==> src/rtl/instr_encoder_loader.sv <==
// Packs symbolic RV32I ops into instruction words, queues them, and writes them to sequential memory words.
// Optional macro IMM_RANGE_CHECK_EN rejects immediates that do not fit their instruction format.
module instr_encoder_loader #(
  parameter int unsigned ADDR_WIDTH = 10,
  parameter int unsigned FIFO_DEPTH = 4,
  parameter int unsigned BASE_ADDR  = 0
) (
  input  logic                  clk,
  input  logic                  rst,
  input  logic                  clear,
  input  logic                  in_valid,
  output logic                  in_ready,
  input  logic [4:0]            in_op,
  input  logic [4:0]            in_rd,
  input  logic [4:0]            in_rs1,
  input  logic [4:0]            in_rs2,
  input  logic [31:0]           in_imm,
  output logic                  mem_we,
  input  logic                  mem_ready,
  output logic [ADDR_WIDTH-1:0] mem_addr,
  output logic [31:0]           mem_wdata,
  output logic                  err_illegal,
  output logic [ADDR_WIDTH:0]   words_written,
  output logic                  halted
);

  localparam int unsigned PTR_W = (FIFO_DEPTH > 1) ? $clog2(FIFO_DEPTH) : 1;
  localparam int unsigned CNT_W = PTR_W + 1;
  localparam logic [ADDR_WIDTH-1:0] LAST_ADDR = '1;
  localparam logic [ADDR_WIDTH-1:0] BASE      = ADDR_WIDTH'(BASE_ADDR);
  localparam logic [CNT_W-1:0]      FULL_CNT  = CNT_W'(FIFO_DEPTH);
  localparam logic [6:0]            F7_ALT    = 7'b0100000;

  typedef enum logic [1:0] {IDLE, WRITE, HALT} state_e;
  typedef enum logic [2:0] {K_BAD, K_R, K_I, K_SH, K_LW, K_SW, K_B, K_LUI} kind_e;

  state_e            state, state_nxt;
  kind_e             kind;
  logic [2:0]        f3;
  logic [6:0]        f7;
  logic [31:0]       enc_word;
  logic              imm_ok;
  logic              rst_done;
  logic [31:0]       fifo_mem [FIFO_DEPTH];
  logic [PTR_W-1:0]  wr_ptr, rd_ptr;
  logic [CNT_W-1:0]  count, count_nxt;
  logic              accept, push, pop, bad;

  // Op class and function fields
  always_comb begin
    kind = K_BAD;
    f3   = 3'd0;
    f7   = 7'd0;
    case (in_op)
      5'd0:  kind = K_R;
      5'd1:  begin kind = K_R;  f7 = F7_ALT; end
      5'd2:  kind = K_I;
      5'd3:  kind = K_LUI;
      5'd4:  begin kind = K_R;  f3 = 3'd1; end
      5'd5:  begin kind = K_SH; f3 = 3'd1; end
      5'd6:  begin kind = K_R;  f3 = 3'd5; end
      5'd7:  begin kind = K_SH; f3 = 3'd5; end
      5'd8:  begin kind = K_R;  f3 = 3'd5; f7 = F7_ALT; end
      5'd9:  begin kind = K_SH; f3 = 3'd5; f7 = F7_ALT; end
      5'd10: begin kind = K_R;  f3 = 3'd4; end
      5'd11: begin kind = K_I;  f3 = 3'd4; end
      5'd12: begin kind = K_R;  f3 = 3'd6; end
      5'd13: begin kind = K_I;  f3 = 3'd6; end
      5'd14: begin kind = K_R;  f3 = 3'd7; end
      5'd15: begin kind = K_I;  f3 = 3'd7; end
      5'd16: begin kind = K_R;  f3 = 3'd2; end
      5'd17: begin kind = K_I;  f3 = 3'd2; end
      5'd18: begin kind = K_R;  f3 = 3'd3; end
      5'd19: begin kind = K_I;  f3 = 3'd3; end
      5'd20: begin kind = K_LW; f3 = 3'd2; end
      5'd21: begin kind = K_SW; f3 = 3'd2; end
      5'd22: begin kind = K_B;  f3 = 3'd0; end
      5'd23: begin kind = K_B;  f3 = 3'd1; end
      5'd24: begin kind = K_B;  f3 = 3'd4; end
      5'd25: begin kind = K_B;  f3 = 3'd5; end
      5'd26: begin kind = K_B;  f3 = 3'd6; end
      5'd27: begin kind = K_B;  f3 = 3'd7; end
      default: kind = K_BAD;
    endcase
  end

  // Field packing
  always_comb begin
    enc_word = '0;
    case (kind)
      K_R:   enc_word = {f7, in_rs2, in_rs1, f3, in_rd, 7'b0110011};
      K_I:   enc_word = {in_imm[11:0], in_rs1, f3, in_rd, 7'b0010011};
      K_SH:  enc_word = {f7, in_imm[4:0], in_rs1, f3, in_rd, 7'b0010011};
      K_LW:  enc_word = {in_imm[11:0], in_rs1, f3, in_rd, 7'b0000011};
      K_SW:  enc_word = {in_imm[11:5], in_rs2, in_rs1, f3, in_imm[4:0], 7'b0100011};
      K_B:   enc_word = {in_imm[12], in_imm[10:5], in_rs2, in_rs1, f3, in_imm[4:1],
                         in_imm[11], 7'b1100011};
      K_LUI: enc_word = {in_imm[31:12], in_rd, 7'b0110111};
      default: enc_word = '0;
    endcase
  end

`ifdef IMM_RANGE_CHECK_EN
  // Immediate must be representable in the format without loss
  always_comb begin
    imm_ok = 1'b1;
    case (kind)
      K_I, K_LW, K_SW: imm_ok = (in_imm[31:11] == '0) || (in_imm[31:11] == '1);
      K_B:   imm_ok = ((in_imm[31:12] == '0) || (in_imm[31:12] == '1)) && !in_imm[0];
      K_SH:  imm_ok = (in_imm[31:5] == '0);
      K_LUI: imm_ok = (in_imm[11:0] == '0);
      default: imm_ok = 1'b1;
    endcase
  end
`else
  assign imm_ok = 1'b1;
`endif

  assign in_ready  = rst_done && (count != FULL_CNT) && (state != HALT) && !clear;
  assign accept    = in_valid && in_ready;
  assign push      = accept && (kind != K_BAD) && imm_ok;
  assign bad       = accept && !((kind != K_BAD) && imm_ok);
  assign mem_we    = (state == WRITE);
  assign halted    = (state == HALT);
  assign mem_wdata = mem_we ? fifo_mem[rd_ptr] : '0;
  assign pop       = mem_we && mem_ready && !clear;
  assign count_nxt = count + CNT_W'(push) - CNT_W'(pop);

  always_ff @(posedge clk or negedge rst) begin
    if (!rst) state <= IDLE;
    else      state <= state_nxt;
  end

  always_comb begin
    state_nxt = state;
    case (state)
      IDLE:  if (count_nxt != '0) state_nxt = WRITE;
      WRITE: begin
        if (pop && (mem_addr == LAST_ADDR)) state_nxt = HALT;
        else if (count_nxt == '0)           state_nxt = IDLE;
      end
      HALT:  state_nxt = HALT;
      default: state_nxt = IDLE;
    endcase
    if (clear) state_nxt = IDLE;
  end

  // FIFO storage, write address and counters; address saturates at the top word
  always_ff @(posedge clk or negedge rst) begin
    if (!rst) begin
      for (int unsigned i = 0; i < FIFO_DEPTH; i++) fifo_mem[i] <= '0;
      wr_ptr        <= '0;
      rd_ptr        <= '0;
      count         <= '0;
      mem_addr      <= BASE;
      words_written <= '0;
      err_illegal   <= 1'b0;
      rst_done      <= 1'b0;
    end else begin
      rst_done <= 1'b1;
      if (clear) begin
        wr_ptr        <= '0;
        rd_ptr        <= '0;
        count         <= '0;
        mem_addr      <= BASE;
        words_written <= '0;
        err_illegal   <= 1'b0;
      end else begin
        if (push) begin
          fifo_mem[wr_ptr] <= enc_word;
          wr_ptr           <= wr_ptr + PTR_W'(1);
        end
        if (pop) begin
          rd_ptr        <= rd_ptr + PTR_W'(1);
          words_written <= words_written + (ADDR_WIDTH + 1)'(1);
          if (mem_addr != LAST_ADDR) mem_addr <= mem_addr + ADDR_WIDTH'(1);
        end
        count       <= count_nxt;
        err_illegal <= bad;
      end
    end
  end

endmodule

==> config.mk <==
export PLATFORM = asap7
export DESIGN_NAME = instr_encoder_loader
export DESIGN_NICKNAME = d
export VERILOG_FILES = /design/src/rtl/instr_encoder_loader.sv
export SDC_FILE = /design/constraint.sdc
export NUM_CORES = 1
export LEC_CHECK = 0
export ABC_AREA = 1
export BUFFER_PORTS_ARGS = -buffer_cell BUFx3_ASAP7_75t_R
export CAP_MARGIN = 20
export CORE_UTILIZATION = 30
export CORNER = TC
export CTS_CLUSTER_DIAMETER = 10
export CTS_CLUSTER_SIZE = 14
export DETAILED_ROUTE_END_ITERATION = 12
export PLACE_DENSITY_LB_ADDON = 0.12
export SLEW_MARGIN = 5
export SYNTH_ARGS = -nofsm -noshare
export SYNTH_HDL_FRONTEND = slang
export SYNTH_SLANG_ARGS = --single-unit
==> constraint.sdc <==
# times in ps, capacitances in fF
create_clock -name clk -period 420 [get_ports clk]
set_clock_uncertainty 20 [all_clocks]
set_input_delay 84 -clock clk [delete_from_list [all_inputs] [get_ports clk]]
set_output_delay 84 -clock clk [all_outputs]
set_load 1 [all_outputs]
; ---- Word level (Yosys, flattened, before mapping)
; Cells that the tools add are included.
[totals]
elab_cells = 128
output_inout_bits = 57
regBits = 160
[op_classes]
eq_ne = 42
bitwise = 3
mux = 27
order_cmp = 3
n_addsub = 6
reduce_logical = 35
[ops]
columns = op, n
row1 = $pmux 32 s7, 1
row2 = $bwmux 128, 1
row3 = $mux 32, 4
row4 = $bmux 32 s2, 1
row5 = $demux 32 s2, 1
row6 = $eq 5x5->1 const B, 12
row7 = $pmux 3 s7, 2
row8 = $eq 5x4->1 const B, 8
row9 = $mux 10, 3
row10 = $mux 11, 2
row11 = $eq 5x3->1 const B, 4
row12 = $reduce_or 3->1, 6
row13 = $mux 2, 8
row14 = $eq 3x3->1 const B, 4
row15 = $reduce_or 6->1, 2
row16 = $add 11x1->11 const B, 1
row17 = $add 10x1->10 const B, 1
row18 = $eq 10x10->1 const B, 1
row19 = $eq 5x2->1 const B, 2
row20 = $logic_and 1x1->1, 10
row21 = $ne 10x10->1 const B, 1
row22 = $reduce_or 10->1, 1
row23 = $eq 3x2->1 const B, 2
row24 = $ge 3x3->1 const B, 2
row25 = 27 further kinds, 36

; ---- Depth between registers and ports, before layout
; Gate-level depths: netlist of run 1.
[depth]
ltp_word = 13
depth_mapped = 15
depth_no_buf = 14

; ---- Worst setup path after synthesis of run 1
; OpenSTA, ideal clock, no wires.
[synth_timing]
path_type = in2reg
startpoint = in in_op[0]
endpoint = reg state[0]
stages = 15
path_slack_ps = -27.0
setup_ps = 23.9
arrival_ps = 403.1
n_path_buf = 1
t_required_ps = 376.1
path_cell_list = BUFx4f INVx3 NOR2x1 NAND3x1 INVx1 NOR2x1 NAND3x1 OAI21x1 NOR2x1 OAI21x1 FAx1 INVx1 NAND2x1 AOI21x1 AOI21x1
[synth_between]
elab_chain_len = 10
[synth_lines]
columns = element, line
row1 = from (decl), 13  ; input logic [4:0] in_op,
row2 = "$eq 5x5->1, or another cell as far along", 54  ; case (in_op)
row3 = "$reduce_or 10->1 (no source line), or another cell as far along", n/a
row4 = $pmux 3 s7 *, 54
row5 = $reduce_bool 3->1 *, 121  ; assign push = accept && (kind != K_BAD) && imm_ok;
row6 = $logic_and 1x1->1 *, 121
row7 = $add 3x1->3 *, 127  ; assign count_nxt = count + CNT_W'(push) - CNT_W'(pop);
row8 = $sub 3x1->3 *, 127
row9 = $logic_not 3->1 / $reduce_bool 3->1 (equally long branches), "140, 137"
row10 = $ne 4x2->1 (no source line) / $ne 3x3->1 (equally long branches), n/a
row11 = $reduce_and 2->1 (no source line) *, n/a
row12 = to (signal assigned), 131  ; else state <= state_nxt;
row13 = to (decl), 37  ; state_e state, state_nxt;
; Every way passes the cells marked *; elsewhere a longest branch is shown, timed or not.
; A chain may end at the register's enable or synchronous reset.

; ---- Worst setup path in the final report of run 1
[layout_timing]
startpoint = reg rd_ptr[0]
endpoint = out mem_wdata[18]
[layout_between]
elab_chain_len = 5
[layout_lines]
columns = element, line
row1 = from (decl), 45  ; logic [PTR_W-1:0] wr_ptr, rd_ptr;
row2 = from (signal assigned), 174  ; rd_ptr <= rd_ptr + PTR_W'(1);
row3 = $not 2->3 (not written as such), 125  ; assign mem_wdata = mem_we ? fifo_mem[rd_ptr] : '0;
row4 = $bmux 32 s2, 125
row5 = $mux 32 (not written as such) (2 in a row), 125
row6 = $mux 32, 125
row7 = to (decl), 21  ; output logic [31:0] mem_wdata,
; Every way passes these cells. The select of a mux whose other input is x is not followed.

==> results of run 1 <==
==> Yosys cell counts (6+ instances only) <==
master | instances | share of area, %
AOI21x1 | 52 | 4.8
OAI21x1 | 46 | 4.2
AOI22x1 | 6 | 0.69
AO21x2 | 21 | 1.7
NOR2x2 | 6 | 0.69
AO21x1 | 232 | 16
DFFASRHQNx1 | 152 | 45
NOR2x1 | 104 | 7.2
NAND2x1 | 36 | 2.5
OA21x2 | 9 | 0.72
OR3x1 | 11 | 0.76
BUFx4f | 8 | 0.73
AND2x2 | 16 | 1.1
AND3x1 | 13 | 0.90
BUFx2 | 42 | 2.4
AO32x1 | 9 | 0.83
AO22x1 | 10 | 1.0
INVx1 | 54 | 1.9
==> sequential cells by signal, summed over array words and instances (netlist names) <==
name           flops
wr_ptr             2
rd_ptr             2
err_illegal        1
rst_done           1
words_written     11
count              3
state              2
fifo_mem         120
mem_addr          10
==> kinds of logic (layout without fill, tap and decap cells) <==
group,after synthesis,after routing,synth area share (%)
flip-flops,152,152,45.4
AND/OR/NAND/NOR,208,208,15.5
buffers and inverters,130,302,7.57
adder cells (fa/ha/maj),1,1,0.161
XOR/XNOR,2,2,0.253
AO/OA/AOI/OAI,393,393,31.1
other,2,154,0.0689
==> critical path, cell delays in order, from the launching register on <==
cell,delay (ps)
DFFASRHQNx1,70
INVx3,25
BUFx12f,28
AO21x1,26
AO21x1,26
AOI21x1,14
BUFx3,20
==> cell type report <==
| type | instances | area share [%] |
|---|---|---|
| tie | 154 | 4.25 |
| sequential | 152 | 36.3 |
| inverter | 65 | 2.04 |
| timing repair buffer | 205 | 13.1 |
| tap | 150 | 2.76 |
| clock buffer | 18 | 2.25 |
| clock inverter | 14 | 1.50 |
| multi-input combinational | 604 | 37.8 |
==> routing by layer <==
layer / routed length [um] / global-route usage, %
M7: 0 / 0
M6: 0 / 0
M5: 72 / 1.65
M4: 235 / 2.36
M3: 1550 / 14.4
M2: 1390 / 18.6
==> power groups by stage <==
stage          combinational [W]  clock (W)  sequential [W]
5_1_grt                 0.000576   0.000422        0.000531
4_1_cts                 0.000523   0.000409        0.000527
2_1_floorplan           0.000395          0        0.000530
3_5_place_dp            0.000515          0        0.000536
6_report                0.000547   0.000399        0.000526
3_3_place_gp            0.000514          0        0.000536
==> stage by stage <==
step,setup TNS (ps),hold WS (ps)
after detailed placement,-15.8,35.6
after global routing,-36.7,0.400
final,0,8.30
after floorplan,-18.5,32.9
after CTS,-0.424,0.706
after global placement,-9.03,36.1
==> path summary, 6_finish.rpt <==
| check | cells past startpoint | slack (ps) | from | end |
|---|---|---|---|---|
| min in group asynchronous | 2 | 12 | rst | mem_addr[6] |
| worst min register to register | 1 | 36 | fifo_mem[1] | fifo_mem[1] |
| worst max register to register | 12 | 29 | state[0] | fifo_mem[109] |
| worst max-delay path | 6 | 9 | rd_ptr[0] | mem_wdata[18] |
| worst min-delay path | 3 | 8 | in_imm[18] | fifo_mem[18] |
| max in group asynchronous | 3 | 248 | rst | wr_ptr[0] |
==> what timing repair did <==
item,4_1_cts,5_1_grt
setup buffers,2,3
hold buffers,2,3
hold endpoints to repair,23,8
pin swaps,0,17
cloned,0,5
resized for setup,8,24
setup endpoints to repair,26,26
==> impl_metrics.py, run 1 <==
metrics = {
    "timing": {
        "max_slew_margin_pct": 59.5,
        "layout_setup_ws_ps": 9.49,
        "fmax_mhz": 2440,
        "drv_slew": 0,
        "fin_crit_ps": 411,
        "worstMarginPinSlew_ps": 129,
        "post-route-period-util_pct": 97.7,
        "hold_viol_final": 0,
        "rsz0062_at_grt": "true",
        "finalSetupViolCount": 0,
    },
    "synth": {
        "synth_flop_cell": "DFFASRHQNx1",
        "synth-seq-cells": 152,
        "synth_area_per_cell_sq_um": 0.143,
        "syn-cell-area_sq_um": 127,
        "yosysUniqueCellTypes": 43,
        "ys_seq_area_share_pct": 45.4,
        "ys_warn_count": 1,
        "synthArstFlopShare_pct": 100,
        "syn_inst": 888,
    },
    "place": {
        "dp_hpwl_um": 2200,
        "port_buffers": 112,
        "dpl_cell_area_sq_um": 150,
        "gp_congestion": 0.553,
        "pre_cts_ws_ps": -13.7,
        "dp_cells": 1315,
    },
    "pwr": {
        "p_int_w": 0.000958,
        "ir_drop_v": 0.00270,
        "totalPowerFinal_w": 0.00147,
        "seq_power_share_pct": 35.7,
        "power_density_nw_per_um2": 9280,
        "p_clk_share_pct": 27.1,
        "switching_share_pct": 34.9,
        "power.leakage_nw": 132,
        "switching_power_w": 0.000515,
        "pwr-share-comb_pct": 37.1,
    },
    "layout": {
        "areaGrowthSynthToFinish_pct": 24.9,
        "antenna_cells": 0,
        "stdcell_count": 1362,
        "regArea_sq_um": 57.6,
        "nFillCells": 2108,
        "final_area_sq_um": 159,
        "mostFrequentLayoutCells": "AO21x1 (232), BUFx3 (167), TIEHIx1 (153)",
        "final_common_cell": "AO21x1",
        "drive_above_1_share_pct": 26.5,
        "multi_input_area_sq_um": 60.0,
        "fin_util_pct": 38.2,
        "layout.nets": 1257,
    },
    "worst_setup_path": {
        "crit_path_max_fanout": 21,
        "required_ps": 316,
        "cp-start-kind": "register",
        "crit_type": "register to output port",
        "crit_arrival_ps": 307,
        "endpoint_kind": "output port",
    },
    "die": {
        "io-pin-count": 114,
        "start_util_pct": 30.6,
        "placement_rows": 75,
        "core_sq_um": 416,
        "dieArea_sq_um": 509,
        "die_x_um": 22.6,
        "die_height_um": 22.6,
    },
    "clock_network": {
        "cts-root-buf": "BUFx4",
        "cts_buffers": 17,
        "clk_pin_slew_worst_paths_ps": 19,
        "cts_tree": "built",
        "clockBufferDepth": 2,
        "clk_latency_ps": 87,
        "cts-htree-levels": 4,
        "cts.sinks": 152,
    },
    "worst_hold_path": {
        "hold_class": "input port to register",
    },
    "grt": {
        "grt_overflow": 0,
        "grt_pass1_vias": 8581,
        "grt_max_degree": 62,
        "grt.total_usage_pct": 7.56,
        "grt_pass1_wl_um": 4810,
    },
    "detailed_routing": {
        "wirelength_um": 3250,
        "vias_per_cell": 6.87,
        "ant_nets": 0,
        "drtIter0Drc": 147,
        "dr_total_vias": 9356,
        "drt_first_pass_iters": 3,
        "drc": 0,
        "wire_per_inst_um": 2.39,
    },
    "run_status": {
        "outcome": "completed",
    },
    "flow_run": {
        "drv_cap": 0,
    },
}
(Power assumes the default switching activity.)
==> inputs of run 2 (changes only) <==
--- a/config.mk
+++ b/config.mk
@@ -8,6 +8,7 @@
 export ABC_AREA = 1
 export BUFFER_PORTS_ARGS = -buffer_cell BUFx3_ASAP7_75t_R
 export CAP_MARGIN = 20
+export CORE_MARGIN = 1
 export CORE_UTILIZATION = 30
 export CORNER = TC
 export CTS_CLUSTER_DIAMETER = 10
==> constraint.sdc (replaced) <==
# times in ps, capacitances in fF
create_clock -name clk -period 420 [get_ports clk]
set_clock_uncertainty 20 [all_clocks]
set_input_delay 84 -clock clk [delete_from_list [all_inputs] [get_ports clk]]
set_output_delay 84 -clock clk [all_outputs]
set_load 0.5 [all_outputs]
==> run 2 against run 1 <==
Compared with the run above:
- total power shrank 0.80%
- fmax is 0.67% lower
- critical endpoint is now mem_wdata[25]
- sequential share of layout area is 0.12 points higher
- die area unchanged
- count of clock-buffer cells in the layout is the same
- clock power barely moved
- via count is 0.45% higher
- critical path depth stayed put
- non-clock buffer count is 1 lower
- setup slack got worse by 2.8 ps
==> impl_metrics.py, run 2 (synthesis gave the netlist of run 1 again) <==
metrics = {
    "worst_setup_path": {
        "worstPathCellList": "BUFx6f > BUFx10 > AO21x1 > AO21x1 > AOI21x1 > BUFx3",
        "cp-start-kind": "register",
        "crit_path_max_fanout": 30,
        "cpMaxStageDelayCell": "DFFASRHQNx1",
        "cpMostUsedCell": "AO21x1",
        "r2r_cells": 14,
        "crit_type": "register to output port",
        "r2r-start": "state[0]",
        "startpoint": "rd_ptr[0]",
        "crit_path_max_incr_delay_ps": 72,
        "crit_arrival_ps": 309,
        "endpoint_kind": "output port",
        "crit-reg2reg-capture": "state[0]",
        "reg2reg_setup_slack_ps": 28,
        "required_ps": 316,
    },
    "clock_network": {
        "clockBufferDepth": 2,
        "cts_buffers": 17,
        "clk_latency_ps": 88,
        "cts_tree": "built",
        "cts-htree-levels": 4,
        "clk_pin_slew_worst_paths_ps": 19,
        "cts-root-buf": "BUFx4",
        "cts.sinks": 152,
    },
    "die": {
        "dieArea_sq_um": 509,
        "io-pin-count": 114,
        "placement_rows": 75,
        "core_sq_um": 416,
        "start_util_pct": 30.6,
        "die_height_um": 22.6,
        "die_x_um": 22.6,
    },
    "timing": {
        "rsz0062_at_grt": "true",
        "fmax_mhz": 2420,
        "hold_viol_final": 0,
        "finalSetupViolCount": 0,
        "worstMarginPinSlew_ps": 130,
        "post-route-period-util_pct": 98.4,
        "max_slew_margin_pct": 59.5,
        "drv_slew": 0,
        "fin_crit_ps": 413,
        "layout_setup_ws_ps": 6.72,
    },
    "detailed_routing": {
        "drt_first_pass_iters": 3,
        "wl_m2_um": 1400,
        "dr_total_vias": 9398,
        "drtIter0Drc": 159,
        "vias_per_cell": 6.91,
        "ant_nets": 0,
        "wire_per_inst_um": 2.39,
        "wirelength_um": 3250,
        "routed.top_layer": "M5",
        "wl_m3_um": 1540,
        "routed-wl-m4_um": 243,
        "drc": 0,
    },
    "layout": {
        "regMostFlops": "fifo_mem",
        "reg_top3": "fifo_mem: 120 flops, words_written: 11 flops, mem_addr: 10 flops",
        "final_common_cell": "AO21x1",
        "stdcell_count": 1361,
        "drive_above_1_share_pct": 26.4,
        "fin_util_pct": 38.1,
        "antenna_cells": 0,
        "mostFrequentLayoutCells": "AO21x1 (232), BUFx3 (168), TIEHIx1 (153)",
        "layout.nets": 1256,
        "areaGrowthSynthToFinish_pct": 24.5,
        "largest_register_ffs": 120,
    },
    "worst_hold_path": {
        "hold_class": "input port to register",
        "min_from": "in_imm[18]",
        "hold_path_depth": 3,
        "holdPathEnd": "fifo_mem[18]",
    },
    "grt": {
        "grt_pass1_vias": 8597,
        "grt_pass1_wl_um": 4820,
        "grt_max_degree": 62,
        "grt.total_usage_pct": 7.56,
        "grt_overflow": 0,
    },
    "place": {
        "port_buffers": 112,
        "dp_hpwl_um": 2200,
        "gp_congestion": 0.553,
        "dp_cells": 1315,
        "pre_cts_ws_ps": -13.7,
    },
    "flow_run": {
        "drv_cap": 0,
    },
    "run_status": {
        "outcome": "completed",
    },
    "pwr": {
        "power.leakage_nw": 131,
        "power_density_nw_per_um2": 9240,
        "ir_drop_v": 0.00271,
    },
}
==> run 2: cell count changes in the layout (fill, tap and decap cells not counted), sizes merged <==
cell,before,now
BUF,223,222
==> run 2: power breakdown <==
| group | switching, W | total, W | internal, W |
|---|---|---|---|
| clock network | 0.000201 | 0.000400 | 0.000199 |
| registers | 0.0000502 | 0.000526 | 0.000476 |
| logic | 0.000258 | 0.000535 | 0.000276 |
==> run 2: worst max-delay path, delay by kind of cell (launching register included) <==
kind | cells | cell delay (ps)
buffers and inverters | 3 | 79
AO/OA/AOI/OAI | 3 | 64
flip-flops | 1 | 72
==> run 2: stage by stage <==
stage | hold WS [ps] | power [W] | cell area [sq um] | TNS, ps
3_3_place_gp | 36.1 | 0.00104 | 150 | -9.03
5_1_grt | 0.400 | 0.00152 | 158 | -68.2
2_1_floorplan | 32.9 | 0.000919 | 134 | -18.5
4_1_cts | 0.706 | 0.00145 | 156 | 0
6_report | 7.84 | 0.00146 | 158 | 0
3_5_place_dp | 35.6 | 0.00105 | 150 | -15.8
==> run 2: final cells by class <==
class	count	area [sq um]
clock buffers	18	3.57
clock inverters	14	2.38
fillers	2104	257
inverters	65	3.24
multi-input cells	604	60.0
flip-flops and latches	152	57.6
well taps	150	4.37
tie cells	154	6.74
repair buffers	204	20.2
==> run 2: repair_timing <==
item                       in CTS  in global routing
gates resized for setup         7                 17
gates cloned                    0                  4
pin swaps                       0                  4
setup buffers                   2                  3
setup endpoints to repair      26                 26
hold buffers                    2                  3
hold endpoints to repair       23                  8
==> run 2: worst max path at each step <==
| stage | slack, ps | cells past startpoint | end |
|---|---|---|---|
| 2_1_floorplan | -19 | 15 | state[0] |
| 3_3_place_gp | -9 | 15 | state[0] |
| 3_5_place_dp | -14 | 15 | state[0] |
| 4_1_cts | 0.4 | 5 | mem_wdata[30] |
| 5_1_grt | -7 | 6 | mem_wdata[25] |
| 6_report | 7 | 6 | mem_wdata[25] |
==> run 2: routing by layer <==
metal / GRT usage [%] / vias up
M7: 0 / -
M6: 0 / 0
M5: 1.65 / 0
M4: 2.36 / 69
M3: 14.5 / 427
M2: 18.6 / 5410
M1: - / 3492
